This run uses the IHP SG13G2 PDK with a modified .lib file. The gates' delay, capacitance and power values were changed, so the results differ from those of the original IHP SG13G2. The other PDK files (.lef, .gds, wire RC) are unchanged.

File: src/rtl/cu_pipe.sv
// cu_pipe: registered control unit for the gpp_calc datapath.
// One instruction per cycle; multi-cycle ALU ops via start/done handshake.
module cu_pipe #(
  parameter int          NREG       = 2,
  parameter int          IMMW       = 9,
  parameter logic [31:0] MC_MASK    = 32'h2000_0000,
  parameter int          MC_TIMEOUT = 255,
  localparam int         RAW        = $clog2(NREG)
) (
  input  logic            clk,
  input  logic            rst,
  input  logic            instr_valid,
  output logic            instr_ready,
  input  logic [5:0]      opcode,
  input  logic [RAW-1:0]  ra,
  input  logic [1:0]      ra_stack,
  input  logic [IMMW-1:0] imm,
  input  logic            mc_done,
  output logic            alu,
  output logic            bra,
  output logic            cond_bra,
  output logic            ld,
  output logic            st,
  output logic            tr,
  output logic            psh,
  output logic            pop,
  output logic            mov,
  output logic            flag_sel,
  output logic            acc_sel,
  output logic            pc_sel,
  output logic [3:0]      cond_sel,
  output logic [NREG-1:0] reg_sel,
  output logic            mc_start,
  output logic            mc_busy,
  output logic            retire,
  output logic            illegal,
  output logic            mc_err
);

  typedef struct packed {
    logic            alu;
    logic            bra;
    logic            cond_bra;
    logic            ld;
    logic            st;
    logic            tr;
    logic            psh;
    logic            pop;
    logic            mov;
    logic            flag_sel;
    logic            acc_sel;
    logic            pc_sel;
    logic [3:0]      cond_sel;
    logic [NREG-1:0] reg_sel;
    logic            mc_start;
    logic            mc_busy;
    logic            retire;
    logic            illegal;
    logic            mc_err;
    logic            ready;
  } ctl_t;

  localparam logic [1:0] S_IDLE = 2'd0;
  localparam logic [1:0] S_EXEC = 2'd1;
  localparam logic [1:0] S_WAIT = 2'd2;
  localparam logic [1:0] S_WB   = 2'd3;

  localparam int CW = $clog2(MC_TIMEOUT + 2);
  localparam int TL = (MC_TIMEOUT > 0) ? MC_TIMEOUT - 1 : 0;
  localparam logic [CW-1:0] TMO_LAST = CW'(TL);

  logic [1:0]      state, nstate;
  logic [CW-1:0]   cnt, ncnt;
  ctl_t            q, nxt, dec;
  logic [RAW-1:0]  ra_q;
  logic            imm_z_q;
  logic            imm_z;
  logic            ra_ok;
  logic            use_ra;
  logic            d_ill;
  logic            d_mc;
  logic            accept;
  logic            latch;
  logic [NREG-1:0] rsel;

  assign imm_z = (imm == '0);
  assign ra_ok = (ra <= RAW'(NREG - 1));
  assign rsel  = NREG'(1) << ra;

  always_comb begin
    dec    = '0;
    use_ra = 1'b0;
    d_ill  = 1'b0;
    d_mc   = 1'b0;
    unique case (1'b1)
      (opcode <= 6'h01): begin
        dec.tr      = 1'b1;
        dec.reg_sel = NREG'(1) << opcode[0];
      end
      (opcode == 6'h02): begin
        dec.ld      = 1'b1;
        dec.reg_sel = rsel;
        use_ra      = 1'b1;
      end
      (opcode == 6'h03): begin
        dec.st      = 1'b1;
        dec.reg_sel = rsel;
        use_ra      = 1'b1;
      end
      (opcode == 6'h04), (opcode == 6'h05): begin
        dec.psh = !opcode[0];
        dec.st  = !opcode[0];
        dec.pop = opcode[0];
        dec.ld  = opcode[0];
        unique case (ra_stack)
          2'd0:    dec.reg_sel = NREG'(1);
          2'd1:    dec.reg_sel = NREG'(2);
          2'd2:    dec.acc_sel = 1'b1;
          default: dec.pc_sel  = 1'b1;
        endcase
      end
      (opcode >= 6'h06 && opcode <= 6'h09): begin
        dec.bra      = 1'b1;
        dec.cond_bra = 1'b1;
        dec.cond_sel = 4'b0001 << (opcode - 6'h06);
      end
      (opcode == 6'h0A): begin
        dec.bra = 1'b1;
      end
      (opcode >= 6'h0D && opcode <= 6'h1D): begin
        dec.alu      = 1'b1;
        dec.flag_sel = 1'b1;
        d_mc         = MC_MASK[opcode[4:0]];
        // CMP only updates flags
        if (opcode != 6'h14) begin
          if (opcode inside {6'h15, 6'h16, 6'h1A} || !imm_z) begin
            dec.reg_sel = rsel;
            use_ra      = 1'b1;
          end else begin
            dec.acc_sel = 1'b1;
          end
        end
      end
      (opcode == 6'h1E): begin
        dec.mov     = 1'b1;
        dec.reg_sel = rsel;
        use_ra      = 1'b1;
      end
      default: d_ill = 1'b1;
    endcase
    if (use_ra && !ra_ok) d_ill = 1'b1;
    if (d_ill) begin
      dec  = '0;
      d_mc = 1'b0;
    end
  end

  assign accept = instr_valid && q.ready;

  always_comb begin
    nxt    = '0;
    nstate = S_IDLE;
    ncnt   = cnt;
    latch  = 1'b0;
    if (state == S_WAIT) begin
      // done is ignored in the start cycle
      if (!q.mc_start && mc_done) begin
        nstate     = S_WB;
        nxt.alu    = 1'b1;
        nxt.retire = 1'b1;
        nxt.ready  = 1'b1;
        if (imm_z_q) nxt.acc_sel = 1'b1;
        else         nxt.reg_sel = NREG'(1) << ra_q;
      end else if (MC_TIMEOUT != 0 && cnt == TMO_LAST) begin
        nxt.mc_err = 1'b1;
        nxt.ready  = 1'b1;
      end else begin
        nstate       = S_WAIT;
        nxt.alu      = 1'b1;
        nxt.flag_sel = 1'b1;
        nxt.mc_busy  = 1'b1;
        if (cnt != '1) ncnt = cnt + 1'b1;
      end
    end else begin
      nxt.ready = 1'b1;
      if (accept) begin
        latch = 1'b1;
        if (d_mc) begin
          nstate       = S_WAIT;
          nxt.alu      = 1'b1;
          nxt.flag_sel = 1'b1;
          nxt.mc_busy  = 1'b1;
          nxt.mc_start = 1'b1;
          nxt.ready    = 1'b0;
          ncnt         = '0;
        end else begin
          nstate      = S_EXEC;
          nxt         = dec;
          nxt.retire  = !d_ill;
          nxt.illegal = d_ill;
          nxt.ready   = 1'b1;
        end
      end
    end
  end

  always_ff @(posedge clk or negedge rst) begin
    if (!rst) begin
      state   <= S_IDLE;
      cnt     <= '0;
      q       <= '0;
      ra_q    <= '0;
      imm_z_q <= 1'b0;
    end else begin
      state <= nstate;
      cnt   <= ncnt;
      q     <= nxt;
      if (latch) begin
        ra_q    <= ra;
        imm_z_q <= imm_z;
      end
    end
  end

  assign instr_ready = q.ready;
  assign alu         = q.alu;
  assign bra         = q.bra;
  assign cond_bra    = q.cond_bra;
  assign ld          = q.ld;
  assign st          = q.st;
  assign tr          = q.tr;
  assign psh         = q.psh;
  assign pop         = q.pop;
  assign mov         = q.mov;
  assign flag_sel    = q.flag_sel;
  assign acc_sel     = q.acc_sel;
  assign pc_sel      = q.pc_sel;
  assign cond_sel    = q.cond_sel;
  assign reg_sel     = q.reg_sel;
  assign mc_start    = q.mc_start;
  assign mc_busy     = q.mc_busy;
  assign retire      = q.retire;
  assign illegal     = q.illegal;
  assign mc_err      = q.mc_err;

endmodule

File: config.mk
export PLATFORM = ihp-sg13g2
export DESIGN_NAME = cu_pipe
export DESIGN_NICKNAME = d
export VERILOG_FILES = /design/src/rtl/cu_pipe.sv
export SDC_FILE = /design/constraint.sdc
export NUM_CORES = 1
export LEC_CHECK = 0
export ABC_CLOCK_PERIOD_IN_PS = 900
export BUFFER_PORTS_ARGS = -buffer_cell sg13g2_buf_2
export CAP_MARGIN = 30
export CORE_ASPECT_RATIO = 0.9
export CORE_UTILIZATION = 50
export CTS_BUF_LIST = sg13g2_buf_8
export DETAILED_ROUTE_END_ITERATION = 16
export LIB_FILES = /design/modified/sg13g2_stdcell_typ_1p20V_25C.lib
export PLACE_DENSITY = 0.82
export SYNTH_ARGS = -nofsm -noshare
export SYNTH_HDL_FRONTEND = slang
export SYNTH_SLANG_ARGS = --single-unit
File: constraint.sdc
create_clock -name clk -period 0.9 [get_ports clk]
set_clock_uncertainty 0.1 [all_clocks]
set_input_delay 0 -clock clk [delete_from_list [all_inputs] [get_ports clk]]
set_output_delay 0 -clock clk [all_outputs]
set_load 0.005 [all_outputs]
File: ihp-sg13g2_excerpts/config.mk
# Some lines of ihp-sg13g2/config.mk
# The design's config.mk overrides what is set with ?=.
export DONT_USE_CELLS += \
sg13g2_lgcp_1 \
sg13g2_sighold \
sg13g2_slgcp_1 \
sg13g2_dfrbp_2
export IO_PLACER_V ?= Metal2
export IO_PLACER_H ?= Metal3
export MIN_ROUTING_LAYER    ?= Metal2
export MAX_ROUTING_LAYER    ?= Metal5
File: ihp-sg13g2_excerpts/tech.lef
# Some lines of ihp-sg13g2/lef/sg13g2_tech.lef
LAYER Metal1
  TYPE ROUTING ;
  DIRECTION HORIZONTAL ;
  PITCH 0.42 ;
  WIDTH 0.16 ;
END Metal1
LAYER Metal2
  TYPE ROUTING ;
  DIRECTION VERTICAL ;
  PITCH 0.48 ;
  WIDTH 0.20 ;
END Metal2
LAYER Metal3
  TYPE ROUTING ;
  DIRECTION HORIZONTAL ;
  PITCH 0.42 ;
  WIDTH 0.20 ;
END Metal3
LAYER Metal4
  TYPE ROUTING ;
  DIRECTION VERTICAL ;
  PITCH 0.48 ;
  WIDTH 0.20 ;
END Metal4
LAYER Metal5
  TYPE ROUTING ;
  DIRECTION HORIZONTAL ;
  PITCH 0.42 ;
  WIDTH 0.20 ;
END Metal5
# Some lines of ihp-sg13g2/lef/sg13g2_stdcell.lef
SITE CoreSite
  CLASS CORE ;
  SIZE 0.48 BY 3.78 ;
END CoreSite
File: ihp-sg13g2_excerpts/setRC.tcl
# Some lines of ihp-sg13g2/setRC.tcl
# kohm/um and pF/um, for estimates until the routed wires are extracted.
set_layer_rc -layer Metal2 -resistance 2.53519E-03 -capacitance 1.69121E-04
set_layer_rc -layer Metal3 -resistance 1.54329E-03 -capacitance 1.82832E-04
set_layer_rc -layer Metal4 -resistance 6.31424E-04 -capacitance 1.66454E-04
set_layer_rc -layer Metal5 -resistance 6.84051E-04 -capacitance 8.57431E-05
set_wire_rc -signal -resistance 2.07259E-03 -capacitance 1.73072E-04
set_wire_rc -clock -resistance 2.48603E-03 -capacitance 1.44812E-04
File: ihp-sg13g2_excerpts/modified/cells.lib
/* modified .lib: these are not the original PDK's values */
/* An excerpt, not the whole library; the values are the modified ones that the flow read. It holds,
   for a selection of cell families, the type with the most instances after synthesis. Some cells of
   the worst setup path after layout are included. Delay tables are given for some arcs of that
   path, cut to the rows and columns near its slews and loads. The other tables are samples, cut to
   their first index points. Everything else is left out. */
/* /design/modified/sg13g2_stdcell_typ_1p20V_25C.lib (modified) */
library (sg13g2_stdcell_typ_1p20V_25C) {
  delay_model : table_lookup;
  capacitive_load_unit (1,pf);
  leakage_power_unit : "1pW";
  time_unit : "1ns";
  voltage_unit : "1V";
  input_threshold_pct_fall : 50;
  input_threshold_pct_rise : 50;
  nom_voltage : 1.2;
  output_threshold_pct_fall : 50;
  output_threshold_pct_rise : 50;
  slew_lower_threshold_pct_fall : 20;
  slew_lower_threshold_pct_rise : 20;
  slew_upper_threshold_pct_fall : 80;
  slew_upper_threshold_pct_rise : 80;
  power_lut_template (POWER_7x7ds1) {
    variable_1 : input_transition_time;
    variable_2 : total_output_net_capacitance;
  }
  lu_table_template (TIMING_DELAY_7x7ds1) {
    variable_1 : input_net_transition;
    variable_2 : total_output_net_capacitance;
  }
  power_lut_template (passive_POWER_7x1ds1) {
    variable_1 : input_transition_time;
  }
  cell (sg13g2_a21oi_1) {
    area : 9.072;
    cell_leakage_power : 67.5414;
    pin (Y) {
      direction : "output";
      function : "!((A1*A2)+B1)";
      timing () {
        related_pin : "A1";
        timing_sense : negative_unate;
        timing_type : combinational;
        cell_rise (TIMING_DELAY_7x7ds1) {
          index_1 ("0.0186, 0.0966");
          index_2 ("0.001, 0.0234, 0.039");
          values ( \
            "0.0253315, 0.0964996, 0.145117", \
            "0.0392298, 0.114027, 0.162874" \
          );
        }
      }
    }
    pin (A1) {
      direction : "input";
      capacitance : 0.00316462;
    }
    pin (A2) {
      direction : "input";
      capacitance : 0.00320196;
    }
    pin (B1) {
      direction : "input";
      capacitance : 0.0030222;
    }
  }
  cell (sg13g2_and2_1) {
    area : 9.072;
    cell_leakage_power : 121.097;
    pin (X) {
      direction : "output";
      function : "(A*B)";
      timing () {
        related_pin : "A";
        timing_sense : positive_unate;
        timing_type : combinational;
        cell_rise (TIMING_DELAY_7x7ds1) {
          index_1 ("0.0186, 0.0966, 0.174");
          index_2 ("0.001, 0.0234");
          values ( \
            "0.0430934, 0.0878033", \
            "0.0640167, 0.109359", \
            "0.0777472, 0.123627" \
          );
        }
      }
    }
    pin (A) {
      direction : "input";
      capacitance : 0.00333075;
    }
    pin (B) {
      direction : "input";
      capacitance : 0.00332232;
    }
  }
  cell (sg13g2_buf_1) {
    area : 7.2576;
    cell_leakage_power : 54.0553;
    pin (X) {
      direction : "output";
      function : "A";
      timing () {
        related_pin : "A";
        timing_sense : positive_unate;
        timing_type : combinational;
        cell_fall (TIMING_DELAY_7x7ds1) {
          index_1 ("0.0186, 0.0966");
          index_2 ("0.001, 0.0234");
          values ( \
            "0.0289841, 0.0593401", \
            "0.0470147, 0.0781748" \
          );
        }
      }
    }
    pin (A) {
      direction : "input";
      capacitance : 0.00298767;
    }
  }
  cell (sg13g2_dfrbpq_1) {
    area : 48.9888;
    cell_leakage_power : 413.518;
    pin (Q) {
      direction : "output";
      function : "IQ";
      timing () {
        related_pin : "CLK";
        timing_sense : non_unate;
        timing_type : rising_edge;
        cell_rise (TIMING_DELAY_7x7ds1) {
          index_1 ("0.0186, 0.0966");
          index_2 ("0.001, 0.0234");
          values ( \
            "0.12036, 0.170598", \
            "0.14929, 0.199971" \
          );
        }
      }
    }
    pin (CLK) {
      direction : "input";
      capacitance : 0.00301895;
      internal_power () {
        rise_power (passive_POWER_7x1ds1) {
          index_1 ("0.0186, 0.0966");
          values ( \
            "0.00662808, 0.0063963" \
          );
        }
      }
    }
    pin (D) {
      direction : "input";
      capacitance : 0.00154739;
    }
    pin (RESET_B) {
      direction : "input";
      capacitance : 0.00554446;
    }
    ff (IQ,IQN) {
      clear : "RESET_B'";
      clocked_on : "CLK";
      next_state : "D";
    }
  }
  cell (sg13g2_inv_1) {
    area : 5.4432;
    cell_leakage_power : 40.9521;
    pin (Y) {
      direction : "output";
      function : "!(A)";
      timing () {
        related_pin : "A";
        timing_sense : negative_unate;
        timing_type : combinational;
        cell_rise (TIMING_DELAY_7x7ds1) {
          index_1 ("0.0186, 0.0966, 0.174");
          index_2 ("0.001, 0.0234, 0.039");
          values ( \
            "0.0113106, 0.0466933, 0.0704754", \
            "0.0219084, 0.0700585, 0.0947881", \
            "0.0272026, 0.0885665, 0.11618" \
          );
        }
      }
    }
    pin (A) {
      direction : "input";
      capacitance : 0.00309685;
    }
  }
  cell (sg13g2_mux2_1) {
    area : 18.144;
    cell_leakage_power : 201.998;
    pin (X) {
      direction : "output";
      function : "(!S*A0)+(S*A1)";
      timing () {
        related_pin : "A0";
        timing_sense : positive_unate;
        timing_type : combinational;
        cell_rise (TIMING_DELAY_7x7ds1) {
          index_1 ("0.0186, 0.0966");
          index_2 ("0.001, 0.0234");
          values ( \
            "0.06221, 0.117818", \
            "0.0901744, 0.146045" \
          );
        }
      }
    }
    pin (A0) {
      direction : "input";
      capacitance : 0.00278055;
    }
    pin (A1) {
      direction : "input";
      capacitance : 0.00288461;
    }
    pin (S) {
      direction : "input";
      capacitance : 0.00505031;
    }
  }
  cell (sg13g2_nand2_1) {
    area : 7.2576;
    cell_leakage_power : 74.746;
    pin (Y) {
      direction : "output";
      function : "!(A*B)";
    }
    pin (A) {
      direction : "input";
      capacitance : 0.00383829;
    }
    pin (B) {
      direction : "input";
      capacitance : 0.0039609;
    }
  }
  cell (sg13g2_nand2b_2) {
    area : 14.5152;
    pin (Y) {
      direction : "output";
      function : "!(!A_N*B)";
      timing () {
        related_pin : "A_N";
        timing_sense : positive_unate;
        timing_type : combinational;
        cell_rise (TIMING_DELAY_7x7ds1) {
          index_1 ("0.0186, 0.0966");
          index_2 ("0.001, 0.0468");
          values ( \
            "0.0624684, 0.125332", \
            "0.0987289, 0.16217" \
          );
        }
      }
    }
    pin (A_N) {
      direction : "input";
      capacitance : 0.00292557;
    }
    pin (B) {
      direction : "input";
      capacitance : 0.00746883;
    }
  }
  cell (sg13g2_nand3_1) {
    area : 9.072;
    pin (Y) {
      direction : "output";
      function : "!(A*B*C)";
      timing () {
        related_pin : "A";
        timing_sense : negative_unate;
        timing_type : combinational;
        cell_fall (TIMING_DELAY_7x7ds1) {
          index_1 ("0.0186, 0.0966, 0.174");
          index_2 ("0.001, 0.0234");
          values ( \
            "0.0404152, 0.165824", \
            "0.063867, 0.199715", \
            "0.0787825, 0.232143" \
          );
        }
      }
    }
    pin (A) {
      direction : "input";
      capacitance : 0.00383009;
    }
    pin (B) {
      direction : "input";
      capacitance : 0.00400262;
    }
    pin (C) {
      direction : "input";
      capacitance : 0.0039623;
    }
  }
  cell (sg13g2_nor2_1) {
    area : 7.2576;
    cell_leakage_power : 79.6066;
    pin (Y) {
      direction : "output";
      function : "!(A+B)";
      timing () {
        related_pin : "B";
        timing_sense : negative_unate;
        timing_type : combinational;
        cell_rise (TIMING_DELAY_7x7ds1) {
          index_1 ("0.0186, 0.0966, 0.174");
          index_2 ("0.001, 0.0234, 0.039");
          values ( \
            "0.0258739, 0.122555, 0.188323", \
            "0.0425724, 0.148327, 0.214168", \
            "0.0515922, 0.172608, 0.239388" \
          );
        }
      }
      internal_power () {
        related_pin : "B";
        rise_power (POWER_7x7ds1) {
          index_1 ("0.0186, 0.0966");
          index_2 ("0.001, 0.0234");
          values ( \
            "0.00143851, 0.00170757", \
            "0.00138479, 0.00154445" \
          );
        }
      }
    }
    pin (A) {
      direction : "input";
      capacitance : 0.00340556;
    }
    pin (B) {
      direction : "input";
      capacitance : 0.00326935;
    }
  }
  cell (sg13g2_o21ai_1) {
    area : 9.072;
    cell_leakage_power : 129.173;
    pin (Y) {
      direction : "output";
      function : "!((A1+A2)*B1)";
      timing () {
        related_pin : "A1";
        timing_sense : negative_unate;
        timing_type : combinational;
        cell_rise (TIMING_DELAY_7x7ds1) {
          index_1 ("0.0186, 0.0966, 0.174");
          index_2 ("0.001, 0.0234, 0.039");
          values ( \
            "0.043447, 0.145358, 0.21514", \
            "0.0619764, 0.166421, 0.236387", \
            "0.0740246, 0.184447, 0.254669" \
          );
        }
      }
      internal_power () {
        related_pin : "B1";
        rise_power (POWER_7x7ds1) {
          index_1 ("0.0186, 0.0966, 0.174");
          index_2 ("0.001, 0.0234, 0.039");
          values ( \
            "0.000949377, 0.00123727, 0.001233", \
            "0.000863401, 0.00110496, 0.00112681", \
            "0.000946523, 0.00102387, 0.00110031" \
          );
        }
      }
    }
    pin (A1) {
      direction : "input";
      capacitance : 0.00411329;
    }
    pin (A2) {
      direction : "input";
      capacitance : 0.00407553;
    }
    pin (B1) {
      direction : "input";
      capacitance : 0.00391575;
    }
  }
  cell (sg13g2_or2_2) {
    area : 10.8864;
    pin (X) {
      direction : "output";
      function : "(A+B)";
      timing () {
        related_pin : "A";
        timing_sense : positive_unate;
        timing_type : combinational;
        cell_fall (TIMING_DELAY_7x7ds1) {
          index_1 ("0.0186, 0.0966, 0.174");
          index_2 ("0.001, 0.0468");
          values ( \
            "0.107306, 0.177126", \
            "0.13459, 0.204874", \
            "0.155671, 0.226915" \
          );
        }
      }
    }
    pin (A) {
      direction : "input";
      capacitance : 0.00279994;
    }
    pin (B) {
      direction : "input";
      capacitance : 0.00260334;
    }
  }
  cell (sg13g2_or3_1) {
    area : 12.7008;
    pin (X) {
      direction : "output";
      function : "(A+B+C)";
      timing () {
        related_pin : "B";
        timing_sense : positive_unate;
        timing_type : combinational;
        cell_fall (TIMING_DELAY_7x7ds1) {
          index_1 ("0.0966, 0.174");
          index_2 ("0.001, 0.0234");
          values ( \
            "0.139082, 0.206059", \
            "0.15768, 0.226065" \
          );
        }
      }
    }
    pin (A) {
      direction : "input";
      capacitance : 0.00295742;
    }
    pin (B) {
      direction : "input";
      capacitance : 0.0028815;
    }
    pin (C) {
      direction : "input";
      capacitance : 0.00273951;
    }
  }
  cell (sg13g2_or4_1) {
    area : 14.5152;
    cell_leakage_power : 126.591;
    pin (X) {
      direction : "output";
      function : "(A+B+C+D)";
    }
    pin (A) {
      direction : "input";
      capacitance : 0.00295015;
    }
    pin (B) {
      direction : "input";
      capacitance : 0.00284675;
    }
    pin (C) {
      direction : "input";
      capacitance : 0.0028094;
    }
    pin (D) {
      direction : "input";
      capacitance : 0.00271581;
    }
  }
  cell (sg13g2_xor2_1) {
    area : 14.5152;
    cell_leakage_power : 118.283;
    pin (X) {
      direction : "output";
      function : "(A^B)";
      timing () {
        related_pin : "A";
        timing_sense : non_unate;
        timing_type : combinational;
        cell_rise (TIMING_DELAY_7x7ds1) {
          index_1 ("0.0186, 0.0966");
          index_2 ("0.001, 0.0234");
          values ( \
            "0.0510918, 0.16588", \
            "0.0759855, 0.194677" \
          );
        }
      }
    }
    pin (A) {
      direction : "input";
      capacitance : 0.00614744;
    }
    pin (B) {
      direction : "input";
      capacitance : 0.0054951;
    }
  }
}
(results with the modified .lib)
# Word-level counts from Yosys, hierarchy flattened
# Memory sizes are Yosys's and may differ from the RTL's.
# Cells that the tools add are included.
dict set report word_totals {
  register_bits 37
  word_cells 139
  romBits 32
  n_memories 1
  mem_bits_rw 0
  out_inout_bits 24
  latchBits 0
  in_bits 22
}
dict set report op_classes {
  div 0
  n_eq_ne 18
  add_sub_neg 2
  magnitude_cmp 6
  reduce_logical 19
  n_shift 4
  bitwise_logic 0
  n_mul 0
  muxes 65
}
# memory depth width rd rd_ports_with_merged_regs write_ports line_no
set memory_table {}
lappend memory_table {{(name not given)} 32 1 1 0 0 133} ;# d_mc = MC_MASK[opcode[4:0]];
# op n
set op_table {}
lappend op_table {{2-to-1 mux 9 bit} 6}
lappend op_table {{2-to-1 mux 24 bit} 2}
lappend op_table {{2-to-1 mux 2 bit} 16}
lappend op_table {{2-to-1 mux 1 bit} 30}
lappend op_table {{equality test 6 x 5 -> 1 bit, second input constant} 4}
lappend op_table {{2-to-1 mux 8 bit} 3}
lappend op_table {{equality test 6 x 2 -> 1 bit, second input constant} 2}
lappend op_table {{equality test 6 x 3 -> 1 bit, second input constant} 2}
lappend op_table {{adder 9 x 1 -> 9 bit, second input constant} 1}
lappend op_table {{equality test 9 x 8 -> 1 bit, second input constant} 1}
lappend op_table {{zero test 9 bit} 1}
lappend op_table {{!= test 9 bit, second input constant} 1}
lappend op_table {{OR reduction 9 bit} 1}
lappend op_table {{one-hot mux 2 bit (4 select lines)} 1}
lappend op_table {{equality test 6 x 4 -> 1 bit, second input constant} 1}
lappend op_table {{greater-or-equal comparator 6 x 3 -> 1 bit, second input constant} 1}
lappend op_table {{greater-or-equal comparator 6 x 4 -> 1 bit, second input constant} 1}
lappend op_table {{<= comparator 6 x 1 -> 1 bit, second input constant} 1}
lappend op_table {{<= comparator 6 x 4 -> 1 bit, second input constant} 1}
lappend op_table {{<= comparator 6 x 5 -> 1 bit, second input constant} 1}
lappend op_table {{less-than comparator 5 x 6 -> 1 bit, second input constant} 1}
lappend op_table {{!= test 6 x 5 -> 1 bit, second input constant} 1}
lappend op_table {{one-hot mux 1 bit (2 select lines)} 3}
lappend op_table {{OR reduction 3 bit} 2}
lappend op_table {{19 further kinds} 30}

# Longest topological paths before layout
dict set report depth {
  ltp_word 10
  ltp_mapped 7
}

# Worst setup path after synthesis
# OpenSTA, ideal clock, no wires.
dict set report synth_path {
  kind {reg-to-reg}
  start {reg state[0]}
  end {reg q, in the netlist pc_sel}
  period_less_slack_ns 0.877
  required_time_ns 0.707
  t_arrival_ns 0.684
  setup_ns 0.093
  path_slack_ns 0.023
  path_stages_with_launch 7
  cell_sequence {dfrbpq_1 -> nand2b_2 -> nand3_1 -> buf_4 -> or3_1 -> or2_1 -> nor3_2}
}
# element line_no
set synth_lines {}
lappend synth_lines {{start, declared} 72} ;# logic [1:0] state, nstate;
lappend synth_lines {{start signal, assigned} 215} ;# state <= nstate;
lappend synth_lines {{end signal, assigned} 217} ;# q <= nxt;
lappend synth_lines {{end, declared} 74} ;# ctl_t q, nxt, dec;

# The excerpt's cells in the synthesized netlist
# cell n area_um2
set synth_cells_by_type {}
lappend synth_cells_by_type {dfrbpq_1 37 1812.6}
lappend synth_cells_by_type {nor2_1 24 174.2}
lappend synth_cells_by_type {o21ai_1 18 163.3}
lappend synth_cells_by_type {nand2_1 15 108.9}
lappend synth_cells_by_type {a21oi_1 13 117.9}
lappend synth_cells_by_type {nand3_1 12 108.9}
lappend synth_cells_by_type {inv_1 8 43.5}
lappend synth_cells_by_type {or4_1 7 101.6}
lappend synth_cells_by_type {buf_1 6 43.5}
lappend synth_cells_by_type {or3_1 4 50.8}
lappend synth_cells_by_type {and2_1 4 36.3}
lappend synth_cells_by_type {mux2_1 3 54.4}
lappend synth_cells_by_type {xor2_1 2 29.0}
lappend synth_cells_by_type {nand2b_2 1 14.5}
lappend synth_cells_by_type {{types not in the excerpt (16)} 48 515.2}
lappend synth_cells_by_type {{all cells} 202 3374.7}

# Slew, load and delay along the final worst setup path
# Extracted parasitics: loads include the wires, and delays are computed at the effective capacitance, not at the whole load.
dict set report layout_launch {
  kind {reg-to-reg}
  launch_clk_at_ns 0.0937
}
# cell pins edges wire_delay_in_ns in_slew_ns load_pF cell_delay_ns out_arrival_ns
set layout_arcs {}
lappend layout_arcs {dfrbpq_1 {CLK -> Q} {rise -> rise} 0.0000 0.0158 0.0068 0.1323 0.2260}
lappend layout_arcs {nand2b_2 {A_N -> Y} {rise -> rise} 0.0000 0.0293 0.0084 0.0775 0.3036}
lappend layout_arcs {nand3_1 {A -> Y} {rise -> fall} 0.0001 0.0318 0.0111 0.1016 0.4053}
lappend layout_arcs {or3_1 {B -> X} {fall -> fall} 0.0001 0.1045 0.0077 0.1611 0.5665}
lappend layout_arcs {or2_2 {A -> X} {fall -> fall} 0.0000 0.0418 0.0247 0.1515 0.7181}
lappend layout_arcs {buf_1 {A -> X} {fall -> fall} 0.0002 0.0574 0.0078 0.0473 0.7656}
lappend layout_arcs {nor2_1 {B -> Y} {fall -> rise} 0.0000 0.0188 0.0032 0.0354 0.8010}
dict set report layout_path_end {
  t_arrival_ns 0.8010
  required_time_ns 0.8023
  path_slack_ns 0.0013
}

(results with the modified .lib)
==> metrics.txt <==
CTS tree done; CTS Buffer Depth 2; CTS buffer count 9; Hold Path Class in -> reg; total power between 2000 and 3000 uW; P_sw a little under 700 uW; # nets final approximately 320; mean area per synthesized cell around 17 um^2; DR WL Metal4 around 210 um; sequential fraction of design power 54.7%; post-synthesis sequential area ratio 53.7%; CP startpoint kind register; Diodes inserted 0; max-fanout violation count 0; Hold Path Cell Cnt 5; initial antenna violation count 0; max_cap viols 0; Routed WL 7010 um; maximum vdd ir drop roughly 0.003 V; global-route wire length before repair about 11000 um; Least-Margin Pin Slew ~0.17 ns; synthesized flop and latch total 37; number of global-route vias before repair between 1500 and 2000; DRC 0; Total GRT Usage around 7.5%; RSZ-0062 raised after global routing true; Initial Util roughly half; switching portion of total power a little over a quarter; hold_sp ra_stack[1]; GPL Wtd Cong between 0.5 and 0.6; status completed; Tmin final 0.899 ns; yosys warns 1; crit path max fanout 4; element type at the critical path end register; largest net degree at the start of global routing 9; total number of vias 1795; DP Wirelength between 5000 and 6000 um; Via density between 6 and 7; # setup viols final 0; cells after synthesis around 200; Critical R2R Launch state[0]; static leakage around 0.094 uW; Post-Route Utilization 67.6%; total negative setup slack 0 ns; crit share post-route 99.9%; Post-Synthesis Cell Area 0.00337 mm^2; Die W 122 um; top cells by area, synth dfrbpq_1, nor2_1, o21ai_1, a21oi_1, nand2_1; Slew Viols, Final 0; Max Fclk ~1100 MHz; share of Yosys cell area claimed by the top area cell type 53.7%; Gate power share a little under a tenth; Clock Tree Root buf_8; DRT iter0 DRCs about 170; H-tree levels 3; io pins 46; WL Metal2 around 3600 um; PwrDens ~580 mW/mm^2; wire per inst between 20 and 25 um; TAP cells 0; GR Overflow Total 0; Inst Count DP between 200 and 300; DP Area about 0.004 mm^2; Finished Cell Area roughly 0.0044 mm^2; Final Hold Fails 0; worst setup path category reg -> reg; DIE HEIGHT ~110 um; Clock Latency Late Sink around 0.090 ns; CP Data Arrival Time 0.80 ns; area leader, netlist dfrbpq_1; Clock transition at path regs 0.02 ns; Netlist cell types 30; Port Buffer Count 45; normalized max-slew margin between 90% and 100%; Antenna Nets Post-Route 0; CORE AREA approximately 0.0065 mm^2; Setup crit start state[0]; r2r setup slk 0.001 ns; row cnt 20; WL Metal3 about 3200 um; layout cell share with drive strength beyond 1 22.6%; Pre-Repair DR Iteration Count 4; worst reg2reg path depth 6; CP Data Required Time roughly 0.8 ns; CTS Sinks 37; die area 0.0137 mm^2; syn nets around 220; clock share of power 36.1%; fin cells around 300; area grow syn2layout 30.1%; P_int around 1900 uW
==> layout by cell type (no fill, tap or decap), drive strengths merged <==
cell type and instances:
nand3b 3, or3 4, or4 7, nand2 15, dlygate4sd3 9, and3 1, xnor2 1, or2 3
a221oi 2, nor3 9, and2 4, nand4 2, nand3 12, o21ai 18, nor4 3, nor2b 8
inv 11, nor2 24, and4 2, xor2 2, mux2 3, a21oi 13, a21o 2, nand2b 8
a22oi 2, dfrbpq 37, buf 92
==> worst max-delay path, stage by stage (launching register included) <==
cell      delay (ns)
dfrbpq_1        0.13
nand2b_2        0.08
nand3_1         0.10
or3_1           0.16
or2_2           0.15
buf_1           0.05
nor2_1          0.04
==> final timing paths <==
check	to
setup / recovery	psh
hold / removal	acc_sel
setup reg to reg	psh
hold reg to reg	cnt[1]
max in group asynchronous	cnt[0]
min in group asynchronous	pop
==> what timing repair did <==
| action | CTS | global route |
|---|---|---|
| setup buffers | 0 | 5 |
| setup endpoints to repair | 0 | 19 |
| gates resized for setup | 0 | 10 |
| endpoints found under the hold margin | 14 | 0 |
| hold buffers | 9 | 0 |
==> Yosys cell counts <==
| cell type | n |
|---|---|
| xnor2_1 | 1 |
| xor2_1 | 2 |
| inv_1 | 8 |
| and4_1 | 2 |
| nor2_1 | 24 |
| o21ai_1 | 18 |
| a22oi_1 | 2 |
| nand4_1 | 2 |
| mux2_1 | 3 |
| a21o_1 | 2 |
| nor3_1 | 8 |
| a21oi_1 | 13 |
| dfrbpq_1 | 37 |
| a221oi_1 | 2 |
| and3_1 | 1 |
| or2_1 | 3 |
| nand2b_2 | 1 |
| nand3b_1 | 3 |
| or4_1 | 7 |
| buf_2 | 1 |
| nand2b_1 | 7 |
| or3_1 | 4 |
| nor2b_1 | 8 |
| buf_1 | 6 |
| and2_1 | 4 |
| nor4_1 | 3 |
| buf_4 | 2 |
| nand2_1 | 15 |
| nand3_1 | 12 |
| nor3_2 | 1 |
==> per-layer routing <==
layer | vias to the layer above | part of all wire [%] | GRT usage, %
Metal4 | 2 | 3.1 | 0.172
Metal5 | - | 0 | 0
Metal3 | 41 | 45 | 12.0
Metal2 | 829 | 51 | 18.6
Metal1 | 923 | - | -
==> registers in the layout (all words and copies together), names as in the netlist, 2 cells and up <==
register,count
cond_sel,4
state,2
cnt,9
reg_sel,2
==> through the flow <==
step           setup slack (ns)  hold WS, ns
2_1_floorplan            0.0228      -0.0274
3_3_place_gp             0.0452       0.0300
3_5_place_dp            0.00537       0.0281
4_1_cts                 0.00271       0.0116
5_1_grt                 -0.0185       0.0356
6_report                0.00131       0.0236
==> cell type report <==
| type | count | area (um^2) |
|---|---|---|
| Fill cell | 319 | 2110 |
| Timing Repair Buffer | 92 | 836 |
| Sequential cell | 37 | 1810 |
| Multi-Input combinational cell | 148 | 1470 |
| Clock buffer | 9 | 212 |
| Clock inverter | 3 | 16.3 |
| Inverter | 8 | 43.5 |
==> kinds of logic (layout without fill, tap and decap cells) <==
group,after synthesis,count (layout),share of synthesized area (%)
AND/OR/NAND/NOR,105,105,29.1
AO/OA/AOI/OAI,37,37,10.6
flip-flops,37,37,53.7
buffers and inverters,17,112,3.71
XOR/XNOR,3,3,1.29
multiplexers,3,3,1.61
==> power by group through the flow <==
stage               sequential, uW  combinational (uW)  clock (uW)
global placement              1390                 199           0
global route                  1390                 262        1000
finish                        1390                 235         918
floorplan                     1390                 106           0
detailed placement            1400                 202           0
CTS                           1390                 220         938
(Power assumes the default switching activity.)
